### src/rtl/coin_settle.sv
// Coin acceptor and settlement front end: credits coins, settles purchase or
// cancel requests, and times the dispense window for the vending state machine.
module coin_settle #(
   parameter int unsigned TIMEOUT_CYCLES = 250000000,
   parameter int unsigned MAX_BAL        = 40
) (
   input  logic       clk,
   input  logic       reset,
   input  logic [2:0] coin,
   input  logic [1:0] sel,
   input  logic       confirm,
   input  logic       cancel,
   output logic       press,
   output logic       cancel_flag,
   output logic       timeout,
   output logic [5:0] balance,
   output logic [5:0] change,
   output logic       coin_reject,
   output logic       insufficient,
   output logic       busy
);

   typedef enum logic [1:0] {IDLE, COLLECT, DISPENSE} state_t;

   localparam int CNT_W = (TIMEOUT_CYCLES > 1) ? $clog2(TIMEOUT_CYCLES) : 1;
   localparam logic [CNT_W-1:0] CNT_LAST = CNT_W'(TIMEOUT_CYCLES - 1);
   localparam logic [5:0] MAX_B = 6'(MAX_BAL);

   state_t           state, state_n;
   logic [CNT_W-1:0] cnt, cnt_n;
   logic [5:0]       balance_n, change_n;
   logic             press_n, cancel_flag_n, timeout_n, coin_reject_n, insufficient_n;

   logic [2:0] coin_prev;
   logic       confirm_prev, cancel_prev;
   // An input only becomes armed after it has been seen low outside reset, so
   // a level held across reset release cannot masquerade as a fresh edge.
   logic       coin_armed, confirm_armed, cancel_armed;

   logic       coin_ev, confirm_ev, cancel_ev;
   logic       coin_ok, settle;
   logic [5:0] coin_val, price;

   assign coin_ev    = (coin != 3'b000) && (coin_prev == 3'b000) && coin_armed;
   assign confirm_ev = confirm && !confirm_prev && confirm_armed;
   assign cancel_ev  = cancel && !cancel_prev && cancel_armed;

   always_comb begin
      coin_ok  = 1'b1;
      coin_val = 6'd0;
      case (coin)
         3'b001:  coin_val = 6'd1;
         3'b010:  coin_val = 6'd2;
         3'b100:  coin_val = 6'd10;
         default: coin_ok  = 1'b0;
      endcase
   end

   always_comb begin
      case (sel)
         2'd0:    price = 6'd5;
         2'd1:    price = 6'd7;
         2'd2:    price = 6'd10;
         default: price = 6'd12;
      endcase
   end

   always_comb begin
      // NOTE: every signal gets a default first so no path leaves it unassigned,
      // which would otherwise infer a latch.
      state_n        = state;
      cnt_n          = cnt;
      balance_n      = balance;
      change_n       = change;
      press_n        = 1'b0;
      cancel_flag_n  = 1'b0;
      timeout_n      = 1'b0;
      coin_reject_n  = 1'b0;
      insufficient_n = 1'b0;
      settle         = 1'b0;

      case (state)
         IDLE: ;
         COLLECT: begin
            if (cancel_ev) begin
               cancel_flag_n = 1'b1;
               change_n      = balance;
               balance_n     = 6'd0;
               cnt_n         = '0;
               state_n       = DISPENSE;
               settle        = 1'b1;
            end else if (confirm_ev) begin
               if (balance >= price) begin
                  press_n   = 1'b1;
                  change_n  = balance - price;
                  balance_n = 6'd0;
                  cnt_n     = '0;
                  state_n   = DISPENSE;
                  settle    = 1'b1;
               end else begin
                  insufficient_n = 1'b1;
               end
            end
         end
         DISPENSE: begin
            if (cnt == CNT_LAST) begin
               timeout_n = 1'b1;
               change_n  = 6'd0;
               cnt_n     = '0;
               state_n   = IDLE;
            end else begin
               cnt_n = cnt + CNT_W'(1);
            end
         end
         default: state_n = IDLE;
      endcase

      // A coin arriving with a settlement is refused so change uses the old balance.
      if (coin_ev) begin
         if (state == DISPENSE || settle || !coin_ok || (balance + coin_val) > MAX_B) begin
            coin_reject_n = 1'b1;
         end else begin
            balance_n = balance + coin_val;
            state_n   = COLLECT;
         end
      end
   end

   // NOTE: sequential state uses non-blocking assignments so every register
   // samples the pre-edge values regardless of statement order.
   always_ff @(posedge clk) begin
      if (reset) begin
         state         <= IDLE;
         cnt           <= '0;
         balance       <= 6'd0;
         change        <= 6'd0;
         press         <= 1'b0;
         cancel_flag   <= 1'b0;
         timeout       <= 1'b0;
         coin_reject   <= 1'b0;
         insufficient  <= 1'b0;
         busy          <= 1'b0;
         coin_prev     <= 3'b000;
         confirm_prev  <= 1'b0;
         cancel_prev   <= 1'b0;
         coin_armed    <= 1'b0;
         confirm_armed <= 1'b0;
         cancel_armed  <= 1'b0;
      end else begin
         state         <= state_n;
         cnt           <= cnt_n;
         balance       <= balance_n;
         change        <= change_n;
         press         <= press_n;
         cancel_flag   <= cancel_flag_n;
         timeout       <= timeout_n;
         coin_reject   <= coin_reject_n;
         insufficient  <= insufficient_n;
         busy          <= (state_n == DISPENSE);
         coin_prev     <= coin;
         confirm_prev  <= confirm;
         cancel_prev   <= cancel;
         coin_armed    <= coin_armed | (coin == 3'b000);
         confirm_armed <= confirm_armed | !confirm;
         cancel_armed  <= cancel_armed | !cancel;
      end
   end

endmodule

### config.mk
export PLATFORM = asap7
export DESIGN_NAME = coin_settle
export DESIGN_NICKNAME = d
export VERILOG_FILES = /design/src/rtl/coin_settle.sv
export SDC_FILE = /design/constraint.sdc
export NUM_CORES = 1
export LEC_CHECK = 0
export BUFFER_PORTS_ARGS = -buffer_cell BUFx2_ASAP7_75t_R
export CORE_MARGIN = 1
export CORE_UTILIZATION = 42
export CORNER = TC
export CTS_CLUSTER_DIAMETER = 15
export DETAILED_ROUTE_END_ITERATION = 6
export PLACE_DENSITY = 0.71
export SLEW_MARGIN = 10
export SYNTH_ARGS = -nofsm -noshare
export SYNTH_HDL_FRONTEND = slang
export SYNTH_SLANG_ARGS = --single-unit
### constraint.sdc
# times in ps, capacitances in fF
create_clock -name clk -period 455 [get_ports clk]
set_clock_uncertainty 15 [all_clocks]
set_input_delay 91 -clock clk [delete_from_list [all_inputs] [get_ports clk]]
set_output_delay 91 -clock clk [all_outputs]
set_load 1 [all_outputs]
==> summary.md, run 1 <==
| Metric | Value |
|---|---|
| Fin. max-slew vios | `0` |
| Syn Area/Cell | `0.130 um^2` |
| Power, Total | `0.233 mW` |
| Worst-path clk slew | `45 ps` |
| Synthesis-stage register bit count | `55` |
| Final TNS setup | `0 ps` |
| DRT iter0 DRCs | `66` |
| Die height | `12.0 um` |
| Routed vias/inst | `6.57` |
| Diode count | `0` |
| H-tree depth | `2` |
| Max_cap viols | `0` |
| Hold WC Path Type | `in -> reg` |
| Initial Util | `43.5%` |
| Worst-Margin Slew | `73.2 ps` |
| Sequential area share after synthesis | `38.2%` |
| Hold Violations, Final | `0` |
| Post-synth ARST share | `0%` |
| GRT overflow | `0` |
| Gate Count Post-Synth | `324` |
| HPWL after DPL | `553 um` |
| Fin crit share | `92.9%` |
| DRT Wirelength | `692 um` |
| Setup Fix Bufs, Post-CTS | `0` |
| Die ar. | `144 um^2` |
| Min-Delay Path Depth | `2` |
| Cell row count | `36` |
| CP Max Fanout | `8` |
| Syn nets | `335` |
| Drt drc | `0` |
| TritonCTS Sinks | `55` |
| Hold buffers post-CTS | `0` |
| Lkg Pwr | `45.9 nW` |
| Pre-CTS setup slack | `-4.62 ps` |
| M2 Wirelength | `273 um` |
| Rel. slew slack | `77.1%` |
| Worst setup SP type | `flop` |
| Top FF cell, synth | `DFFHQNx1` |
| DR WL M4 | `39 um` |
| Status | `completed` |
| Top-level I/O count | `27` |
| Crit path DAT | `454 ps` |
| Port Buf Inserts | `26` |
| Clk Latency, worst-skew pair | `59 ps` |
| Vias in the first global route | `2673` |
| # setup viols final | `0` |
| Core area | `96.6 um^2` |
| Maximum clock frequency | `2370 MHz` |
| Resized cells post-CTS | `0` |
| Mapped Area | `42.0 um^2` |
| Most common library cells after synthesis | `DFFHQNx1, INVx1, OR3x1, AND2x2, AND3x1` |
| R2R depth | `10` |
| Root buffer cell | `BUFx2` |
| CP Capture Type | `flop` |
| Layout cell share with drive strength beyond 1 | `37.0%` |
| Fin util | `49.8%` |
| Vias | `2891` |
| Yosys top cell by area | `DFFHQNx1` |
| Finished layout cell area | `48.1 um^2` |
| Max VDD drop | `1790 uV` |
| Final setup margin | `32.4 ps` |
| CTS Buf Count | `5` |
| Routed Antenna Nets | `0` |
| Dpl cells | `433` |
| Worst Path Class, Setup | `reg -> reg` |
| Largest net degree at the start of global routing | `21` |
| Worst endpoint required time | `486 ps` |
| First-pass detailed-route iteration total | `3` |
| Min Tclk post-route | `423 ps` |
| Number of nets in the layout | `379` |
| Die width | `12.0 um` |
| Yosys cell types | `32` |
| Clock buffer depth | `2` |
| Power per standard cell area | `4850 nW/um^2` |
| YS warnings | `1` |
| Top cell type's share of synthesized area | `38.2%` |
| Unrepaired setup endpoints after global routing | `no` |
| DR top layer | `M5` |
| CTS tree | `built` |
| First-pass GRT wire length | `1.15 mm` |
| Finished Layout Cells | `440` |
| Hold_ws | `23.9 ps` |
| Area grow syn2layout | `14.7%` |
| M3 routed WL | `358 um` |
| Placed cell area | `47.5 um^2` |
| GRT Total Usage | `5.90%` |
| Synth area leaders | `DFFHQNx1, OR3x1, AND2x2` |
| Count leader, synth | `DFFHQNx1` |
| GPL Wtd Cong | `0.542` |
| WL/cell | `1.57 um` |
[area by class of cell]
| type | count | area [um^2] |
|---|---|---|
| Inverter | 36 | 1.57 |
| Tap cell | 72 | 2.10 |
| Multi-Input combinational cell | 218 | 23.4 |
| Sequential cell | 55 | 16.0 |
| Clock buffer | 7 | 0.685 |
| Fill cell | 483 | 48.4 |
| Timing Repair Buffer | 52 | 4.34 |
[state kept, by name (all words and copies together) (netlist names)]
register and cells:
coin_reject 1, insufficient 1, press 1, cancel_armed 1, state 1, busy 1, cnt 28, confirm_prev 1
balance 6, coin_armed 1, timeout 1, coin_prev 3, cancel_prev 1, confirm_armed 1, change 6, cancel_flag 1
[worst max-delay path: stages, from the launching register on]
cell,delay (ps)
DFFHQNx1,80
OR4x1,54
FAx1,34
BUFx3,30
AO32x1,34
AO21x1,26
AO31x2,26
AO32x1,50
BUFx3,31
NOR3x1,14
OAI21x1,15
[path summary, 6_finish.rpt]
path	startpoint	slack, ps	end
worst min-delay path	cancel	24	cancel_armed
worst min register to register	coin_armed	38	coin_armed
worst max-delay path	balance[0]	32	balance[2]
worst max register to register	balance[0]	32	balance[2]
[metal layers]
| layer | vias up | track usage, % |
|---|---|---|
| M7 | - | 0 |
| M1 | 1210 | - |
| M4 | 22 | 1.85 |
| M5 | 0 | 1.85 |
| M6 | 0 | 0 |
| M2 | 1568 | 12.7 |
| M3 | 91 | 12.2 |
[logic make-up after synthesis]
| logic type | Yosys count | synth area share (%) |
|---|---|---|
| XOR/XNOR | 16 | 6.15 |
| buffers and inverters | 51 | 6.39 |
| AND/OR/NAND/NOR | 139 | 31.0 |
| AO/OA/AOI/OAI | 59 | 16.6 |
| flip-flops | 55 | 38.2 |
| adder cells (fa/ha/maj) | 4 | 1.60 |
[report_power, final]
group	internal, mW	leakage, nW	total [mW]	switching [mW]
clock	0.0245	0.784	0.0671	0.0427
combinational	0.0113	33.0	0.0225	0.0112
sequential	0.143	12.1	0.144	0.000899
total	0.178	45.9	0.233	0.0548
[cells in the final DEF, fill, tap and decap left out]
cell type,count
OR2x2,11
NOR3x2,1
XNOR2x2,3
OA21x2,8
XNOR2x1,1
AO21x1,11
NOR3x1,2
NOR2x1,6
FAx1,2
AND4x1,6
BUFx10,1
XOR2x2,12
OR3x1,28
AND3x1,18
OR5x1,9
OA31x2,1
OA22x2,2
NAND3x1,1
OA211x2,6
AO221x1,1
BUFx4f,1
BUFx6f,3
BUFx2,31
INVx1,36
OAI21x1,16
NAND2x1,15
BUFx3,23
AND3x2,1
AOI21x1,3
MAJx2,2
AND2x2,27
OR4x1,13
AO31x2,3
AND5x1,1
AO32x1,8
DFFHQNx1,55
(Power assumes the default switching activity.)
==> inputs of run 2 (changes only) <==
--- a/config.mk
+++ b/config.mk
@@ -11,7 +11,7 @@
 export CORNER = TC
 export CTS_CLUSTER_DIAMETER = 15
 export DETAILED_ROUTE_END_ITERATION = 6
-export PLACE_DENSITY = 0.71
+export PLACE_DENSITY = 0.68
 export SLEW_MARGIN = 10
 export SYNTH_ARGS = -nofsm -noshare
 export SYNTH_HDL_FRONTEND = slang
==> constraint.sdc (replaced) <==
# times in ps, capacitances in fF
create_clock -name clk -period 534 [get_ports clk]
set_clock_uncertainty 15 [all_clocks]
set_input_delay 106.8 -clock clk [delete_from_list [all_inputs] [get_ports clk]]
set_output_delay 106.8 -clock clk [all_outputs]
set_load 1 [all_outputs]
==> run 2 against run 1 <==
  * Non-clock buffer count shrank 22
  * Critical path type unchanged
  * Register-to-register slack gained 63 ps
  * Die area is the same
  * Via count shrank 2.0%
  * Setup slack gained 63 ps
==> summary.md, run 2 (same netlist as run 1, synthesis figures left out) <==
| Metric | Value |
|---|---|
| First-pass GRT wire length | `1.15 mm (about the same)` |
| Worst endpoint required time | `567 ps (was 486 ps)` |
| Most common library cell in the layout ignoring fill and taps | `DFFHQNx1 (unchanged)` |
| TritonCTS Sinks | `55 (unchanged)` |
| CP max stage delay | `80 ps (about the same)` |
| Layout cell share with drive strength beyond 1 | `32.9% (was 37.0%)` |
| Initial Util | `43.5% (unchanged)` |
| Fin crit share | `82.1% (was 92.9%)` |
| Fin. max-slew vios | `0 (unchanged)` |
| First-pass detailed-route iteration total | `4 (was 3)` |
| Min Tclk post-route | `438 ps (was 423 ps)` |
| DRT Wirelength | `691 um (was 692 um)` |
| CP Max Fanout | `12 (was 8)` |
| CP Capture Type | `flop (unchanged)` |
| Largest register FFs | `28 (unchanged)` |
| Vias in the first global route | `2614 (was 2673)` |
| Maximum clock frequency | `2280 MHz (was 2370 MHz)` |
| Crit path DAT | `472 ps (was 454 ps)` |
| Setup Fix Bufs, Post-CTS | `0 (unchanged)` |
| Final TNS setup | `0 ps (unchanged)` |
| Lkg Pwr | `41.7 nW (was 45.9 nW)` |
| Finished Layout Cells | `419 (was 440)` |
| Root buffer cell | `BUFx2 (unchanged)` |
| GRT overflow | `0 (unchanged)` |
| Reg2reg setup slack | `96 ps (was 32 ps)` |
| DR WL M4 | `49 um (was 39 um)` |
| Number of nets in the layout | `357 (was 379)` |
| Rel. slew slack | `61.4% (was 77.1%)` |
| DRT iter0 DRCs | `41 (was 66)` |
| Vias | `2834 (was 2891)` |
| Hold buffers post-CTS | `0 (unchanged)` |
| Pre-CTS setup slack | `30.4 ps (was -4.62 ps)` |
| Core area | `96.6 um^2 (unchanged)` |
| Power per standard cell area | `4160 nW/um^2 (was 4850 nW/um^2)` |
| Biggest regs | `cnt x28, balance x6, change x6 (unchanged)` |
| Dpl cells | `411 (was 433)` |
| Worst Path Class, Setup | `reg -> reg (unchanged)` |
| # setup viols final | `0 (unchanged)` |
| GPL Wtd Cong | `0.517 (was 0.542)` |
| Status | `completed (unchanged)` |
| Clk Latency, worst-skew pair | `60 ps (was 59 ps)` |
| M2 Wirelength | `275 um (was 273 um)` |
| Max VDD drop | `1500 uV (was 1790 uV)` |
| Largest net degree at the start of global routing | `21 (unchanged)` |
| Largest register by flop count | `cnt (unchanged)` |
| H-tree depth | `2 (unchanged)` |
| Most frequent cells in the layout | `DFFHQNx1, INVx1, BUFx2 (unchanged)` |
| Cell row count | `36 (unchanged)` |
| WL/cell | `1.65 um (was 1.57 um)` |
| Diode count | `0 (unchanged)` |
| Routed vias/inst | `6.76 (was 6.57)` |
| Port Buf Inserts | `26 (unchanged)` |
| GRT Total Usage | `5.93% (was 5.90%)` |
| Unrepaired setup endpoints after global routing | `no (unchanged)` |
| CP cell instances | `AND2x2 -> FAx1 -> INVx1 -> MAJx2 -> OA211x2 -> OA21x2 -> BUFx6f -> OR3x1 -> XOR2x2 -> AND2x2 (was OR4x1 -> FAx1 -> BUFx3 -> AO32x1 -> AO21x1 -> AO31x2 -> AO32x1 -> BUFx3 -> NOR3x1 -> OAI21x1)` |
| Die height | `12.0 um (unchanged)` |
| Clock buffer depth | `2 (unchanged)` |
| Die ar. | `144 um^2 (unchanged)` |
| Worst-Margin Slew | `123 ps (was 73.2 ps)` |
| HPWL after DPL | `530 um (was 553 um)` |
| Top-level I/O count | `27 (unchanged)` |
| Worst-path clk slew | `47 ps (was 45 ps)` |
| Drt drc | `0 (unchanged)` |
| CP max-delay cell | `DFFHQNx1 (unchanged)` |
| Critical Path Most Common Cell | `AND2x2` |
| Area grow syn2layout | `9.24% (was 14.7%)` |
| Routed Antenna Nets | `0 (unchanged)` |
| Final setup margin | `95.7 ps (was 32.4 ps)` |
| Hold Violations, Final | `0 (unchanged)` |
| CTS Buf Count | `5 (unchanged)` |
| Max_cap viols | `0 (unchanged)` |
| Hold WC Path Type | `reg -> reg (was in -> reg)` |
| Resized cells post-CTS | `0 (unchanged)` |
| M3 routed WL | `347 um (was 358 um)` |
| Worst setup SP type | `flop (unchanged)` |
| CTS tree | `built (unchanged)` |
| Die width | `12.0 um (unchanged)` |
[run 2: power breakdown]
group | switching, mW | internal (mW)
sequential | 0.000773 | 0.122
clock | 0.0379 | 0.0131
combinational | 0.00921 | 0.00796
total | 0.0479 | 0.143
[run 2: layout make-up]
cell class / instances / area (um^2)
fill: 524 / 50.7
multi-input combinational: 218 / 23.3
sequential: 55 / 16.0
timing repair buffer: 30 / 2.30
tap: 72 / 2.10
inverter: 36 / 1.57
clock buffer: 6 / 0.437
clock inverter: 2 / 0.146
[run 2: final timing paths]
| path | to | from | cells after the start |
|---|---|---|---|
| worst min-delay path | change[5] | change[5] | 1 |
| worst min register to register | change[5] | change[5] | 1 |
| worst max-delay path | cnt[2] | balance[0] | 10 |
| worst max register to register | cnt[2] | balance[0] | 10 |
[run 2: critical path: cells and delay by family (launching register included)]
family,cells,cell delay [ps]
buffers and inverters,2,58
AO/OA/AOI/OAI,2,80
adder cells (fa/ha/maj),2,61
flip-flops,1,80
XOR/XNOR,1,37
AND/OR/NAND/NOR,3,93
[run 2: routing by layer]
layer	share of wire, %	up-vias	global-route usage (%)
M7	0	-	0
M1	-	1168	-
M6	0	0	0
M4	7.1	24	2.39
M3	50	128	12.1
M2	40	1514	12.8
M5	2.7	0	1.60
[run 2: per-stage QoR]
stage	cell area, um^2	total power [mW]	hold slack, ps	utilization (%)
floorplan	42.0	0.142	35.2	-
global placement	45.3	0.145	39.0	46.9
detailed placement	45.3	0.145	39.6	46.9
CTS	45.9	0.192	36.6	47.5
global route	45.9	0.196	33.8	47.5
finish	45.9	0.191	37.4	47.5
==> inputs of run 3 (changes only) <==
==> constraint.sdc (replaced) <==
# times in ps, capacitances in fF
create_clock -name clk -period 458 [get_ports clk]
set_clock_uncertainty 15 [all_clocks]
set_input_delay 91.6 -clock clk [delete_from_list [all_inputs] [get_ports clk]]
set_output_delay 91.6 -clock clk [all_outputs]
set_load 1 [all_outputs]
==> run 3 against run 2 <==
  * Worst hold slack worse by 14 ps
  * Clock power up 38%
  * Sequential share of layout area down 1.7 points
  * Critical path depth down 1
  * Largest cell class unchanged
  * Register-to-register slack worse by 62 ps
  * Setup slack worse by 62 ps
  * Maximum frequency up 3.2%
  * Cell count up 5.3%
  * Combinational power up 31%
  * Power up 24%
  * Highest routed layer unchanged
  * Flip-flop and latch count unchanged
  * Die area unchanged
==> summary.md, run 3 (same netlist as run 1, synthesis figures left out) <==
| Metric | Value |
|---|---|
| Status | `completed (unchanged)` |
| Rel. slew slack | `77.2% (was 61.4%)` |
| Hold Violations, Final | `0 (unchanged)` |
| R2R depth | `9 (was 10)` |
| Crit path DAT | `462 ps (was 472 ps)` |
| Routed vias/inst | `6.51 (was 6.76)` |
| Pre-CTS setup slack | `-4.91 ps (was 30.4 ps)` |
| Resized cells post-CTS | `0 (unchanged)` |
| Finished Layout Cells | `441 (was 419)` |
| Port Buf Inserts | `26 (unchanged)` |
| Largest register by flop count | `cnt (unchanged)` |
| Hold WC Path Type | `in -> reg (was reg -> reg)` |
| Largest net degree at the start of global routing | `21 (unchanged)` |
| # setup viols final | `0 (unchanged)` |
| Worst setup SP type | `flop (unchanged)` |
| Clock buffer depth | `2 (unchanged)` |
| Worst-Margin Slew | `73.1 ps (was 123 ps)` |
| GPL Wtd Cong | `0.534 (was 0.517)` |
| Setup Fix Bufs, Post-CTS | `0 (unchanged)` |
| Fin crit share | `92.7% (was 82.1%)` |
| Power per standard cell area | `4890 nW/um^2 (was 4160 nW/um^2)` |
| Hold buffers post-CTS | `0 (unchanged)` |
| WL/cell | `1.61 um (was 1.65 um)` |
| Reg-to-Reg Start | `balance[0] (unchanged)` |
| Diode count | `0 (unchanged)` |
| TritonCTS Sinks | `55 (unchanged)` |
| Top-level I/O count | `27 (unchanged)` |
| GRT Total Usage | `6.18% (was 5.93%)` |
| Most frequent cells in the layout | `DFFHQNx1, INVx1, BUFx2 (unchanged)` |
| Fin util | `49.9% (was 47.5%)` |
| CTS tree | `built (unchanged)` |
| Min Tclk post-route | `425 ps (was 438 ps)` |
| Power, Total | `0.235 mW (was 0.191 mW)` |
| CP cell instances | `OR4x1 -> FAx1 -> BUFx3 -> AO32x1 -> AO21x1 -> AO31x2 -> AO32x1 -> OA211x2 -> AO31x2 (was AND2x2 -> FAx1 -> INVx1 -> MAJx2 -> OA211x2 -> OA21x2 -> BUFx6f -> OR3x1 -> XOR2x2 -> AND2x2)` |
| Number of nets in the layout | `379 (was 357)` |
| CTS Buf Count | `5 (unchanged)` |
| Core area | `96.6 um^2 (unchanged)` |
| Clk Latency, worst-skew pair | `61 ps (was 60 ps)` |
| Cell row count | `36 (unchanged)` |
| First-pass detailed-route iteration total | `3 (was 4)` |
| CP max-delay cell | `DFFHQNx1 (unchanged)` |
| Fin. max-slew vios | `0 (unchanged)` |
| CP Max Fanout | `8 (was 12)` |
| Die width | `12.0 um (unchanged)` |
| Finished layout cell area | `48.2 um^2 (was 45.9 um^2)` |
| Vias in the first global route | `2738 (was 2614)` |
| Max_cap viols | `0 (unchanged)` |
| CP Capture Type | `flop (unchanged)` |
| First-pass GRT wire length | `1.20 mm (was 1.15 mm)` |
| Die ar. | `144 um^2 (unchanged)` |
| DRT Wirelength | `710 um (was 691 um)` |
| Placed cell area | `47.4 um^2 (was 45.3 um^2)` |
| Dpl cells | `433 (was 411)` |
| HPWL after DPL | `568 um (was 530 um)` |
| Worst R2R End | `balance[0] (was cnt[2])` |
| Min-Delay Path Depth | `2 (was 1)` |
| GRT overflow | `0 (unchanged)` |
| Lkg Pwr | `45.7 nW (was 41.7 nW)` |
| Biggest regs | `cnt x28, balance x6, change x6 (unchanged)` |
| H-tree depth | `2 (unchanged)` |
| Layout cell share with drive strength beyond 1 | `37.1% (was 32.9%)` |
| Root buffer cell | `BUFx2 (unchanged)` |
| Drt drc | `0 (unchanged)` |
| CP max stage delay | `81 ps (was 80 ps)` |
| Die height | `12.0 um (unchanged)` |
| Area grow syn2layout | `14.7% (was 9.24%)` |
| Worst hold endpoint | `cancel_armed (was change[5])` |
| Hold Crit Start | `cancel (was change[5])` |
| Maximum clock frequency | `2350 MHz (was 2280 MHz)` |
| Routed Antenna Nets | `0 (unchanged)` |
| Final setup margin | `33.3 ps (was 95.7 ps)` |
| Initial Util | `43.5% (unchanged)` |
| DRT iter0 DRCs | `67 (was 41)` |
| Worst Path Class, Setup | `reg -> reg (unchanged)` |
| Largest register FFs | `28 (unchanged)` |
| Worst endpoint required time | `496 ps (was 567 ps)` |
| Worst-path clk slew | `46 ps (was 47 ps)` |
| Vias | `2872 (was 2834)` |
| Reg2reg setup slack | `33 ps (was 96 ps)` |
| Most common library cell in the layout ignoring fill and taps | `DFFHQNx1 (unchanged)` |
| Max VDD drop | `1360 uV (was 1500 uV)` |
| Unrepaired setup endpoints after global routing | `no (unchanged)` |
## run 3: power breakdown
| group | switching (mW) | total (mW) | internal (mW) |
|---|---|---|---|
| combinational | 0.0112 | 0.0225 | 0.0112 |
| clock | 0.0451 | 0.0704 | 0.0252 |
| sequential | 0.000891 | 0.143 | 0.142 |
| total | 0.0572 | 0.235 | 0.178 |
## run 3: layer usage
metal	part of all wire [%]	wire [um]	GRT usage, %
M3	53	373	13.3
M6	0	0	0
M7	0	0	0
M5	2.8	20	1.85
M4	4.6	33	1.71
M2	40	282	13.0
## run 3: worst max-delay path, delay by kind of cell, from the launching register on
family                   cells  cell delay (ps)
buffers and inverters        1               30
adder cells (fa/ha/maj)      1               34
flip-flops                   1               81
AND/OR/NAND/NOR              1               54
AO/OA/AOI/OAI                6              203
## run 3: how the worst max path moves through the flow
| stage | start | to | slack (ps) |
|---|---|---|---|
| 2_1_floorplan | coin[2] | balance[5] | -15 |
| 3_3_place_gp | coin[0] | balance[5] | 0.4 |
| 3_5_place_dp | coin[0] | balance[0] | -5 |
| 4_1_cts | balance[0] | balance[2] | 35 |
| 5_1_grt | balance[0] | balance[5] | 17 |
| 6_report | balance[0] | balance[0] | 33 |
## run 3: cell type report
type                       count  area, um^2
tap                           72        2.10
multi-input combinational    218        23.4
sequential                    55        16.0
inverter                      36        1.57
timing repair buffer          52        4.29
clock buffer                   7       0.685
clock inverter                 1      0.0729
fill                         510        48.4
## run 3: stage by stage
stage	hold WS (ps)	TNS (ps)
after floorplan	35.2	-29.0
after global placement	39.0	0
after detailed placement	39.7	-13.1
after CTS	22.6	0
after global routing	19.2	0
final	23.9	0
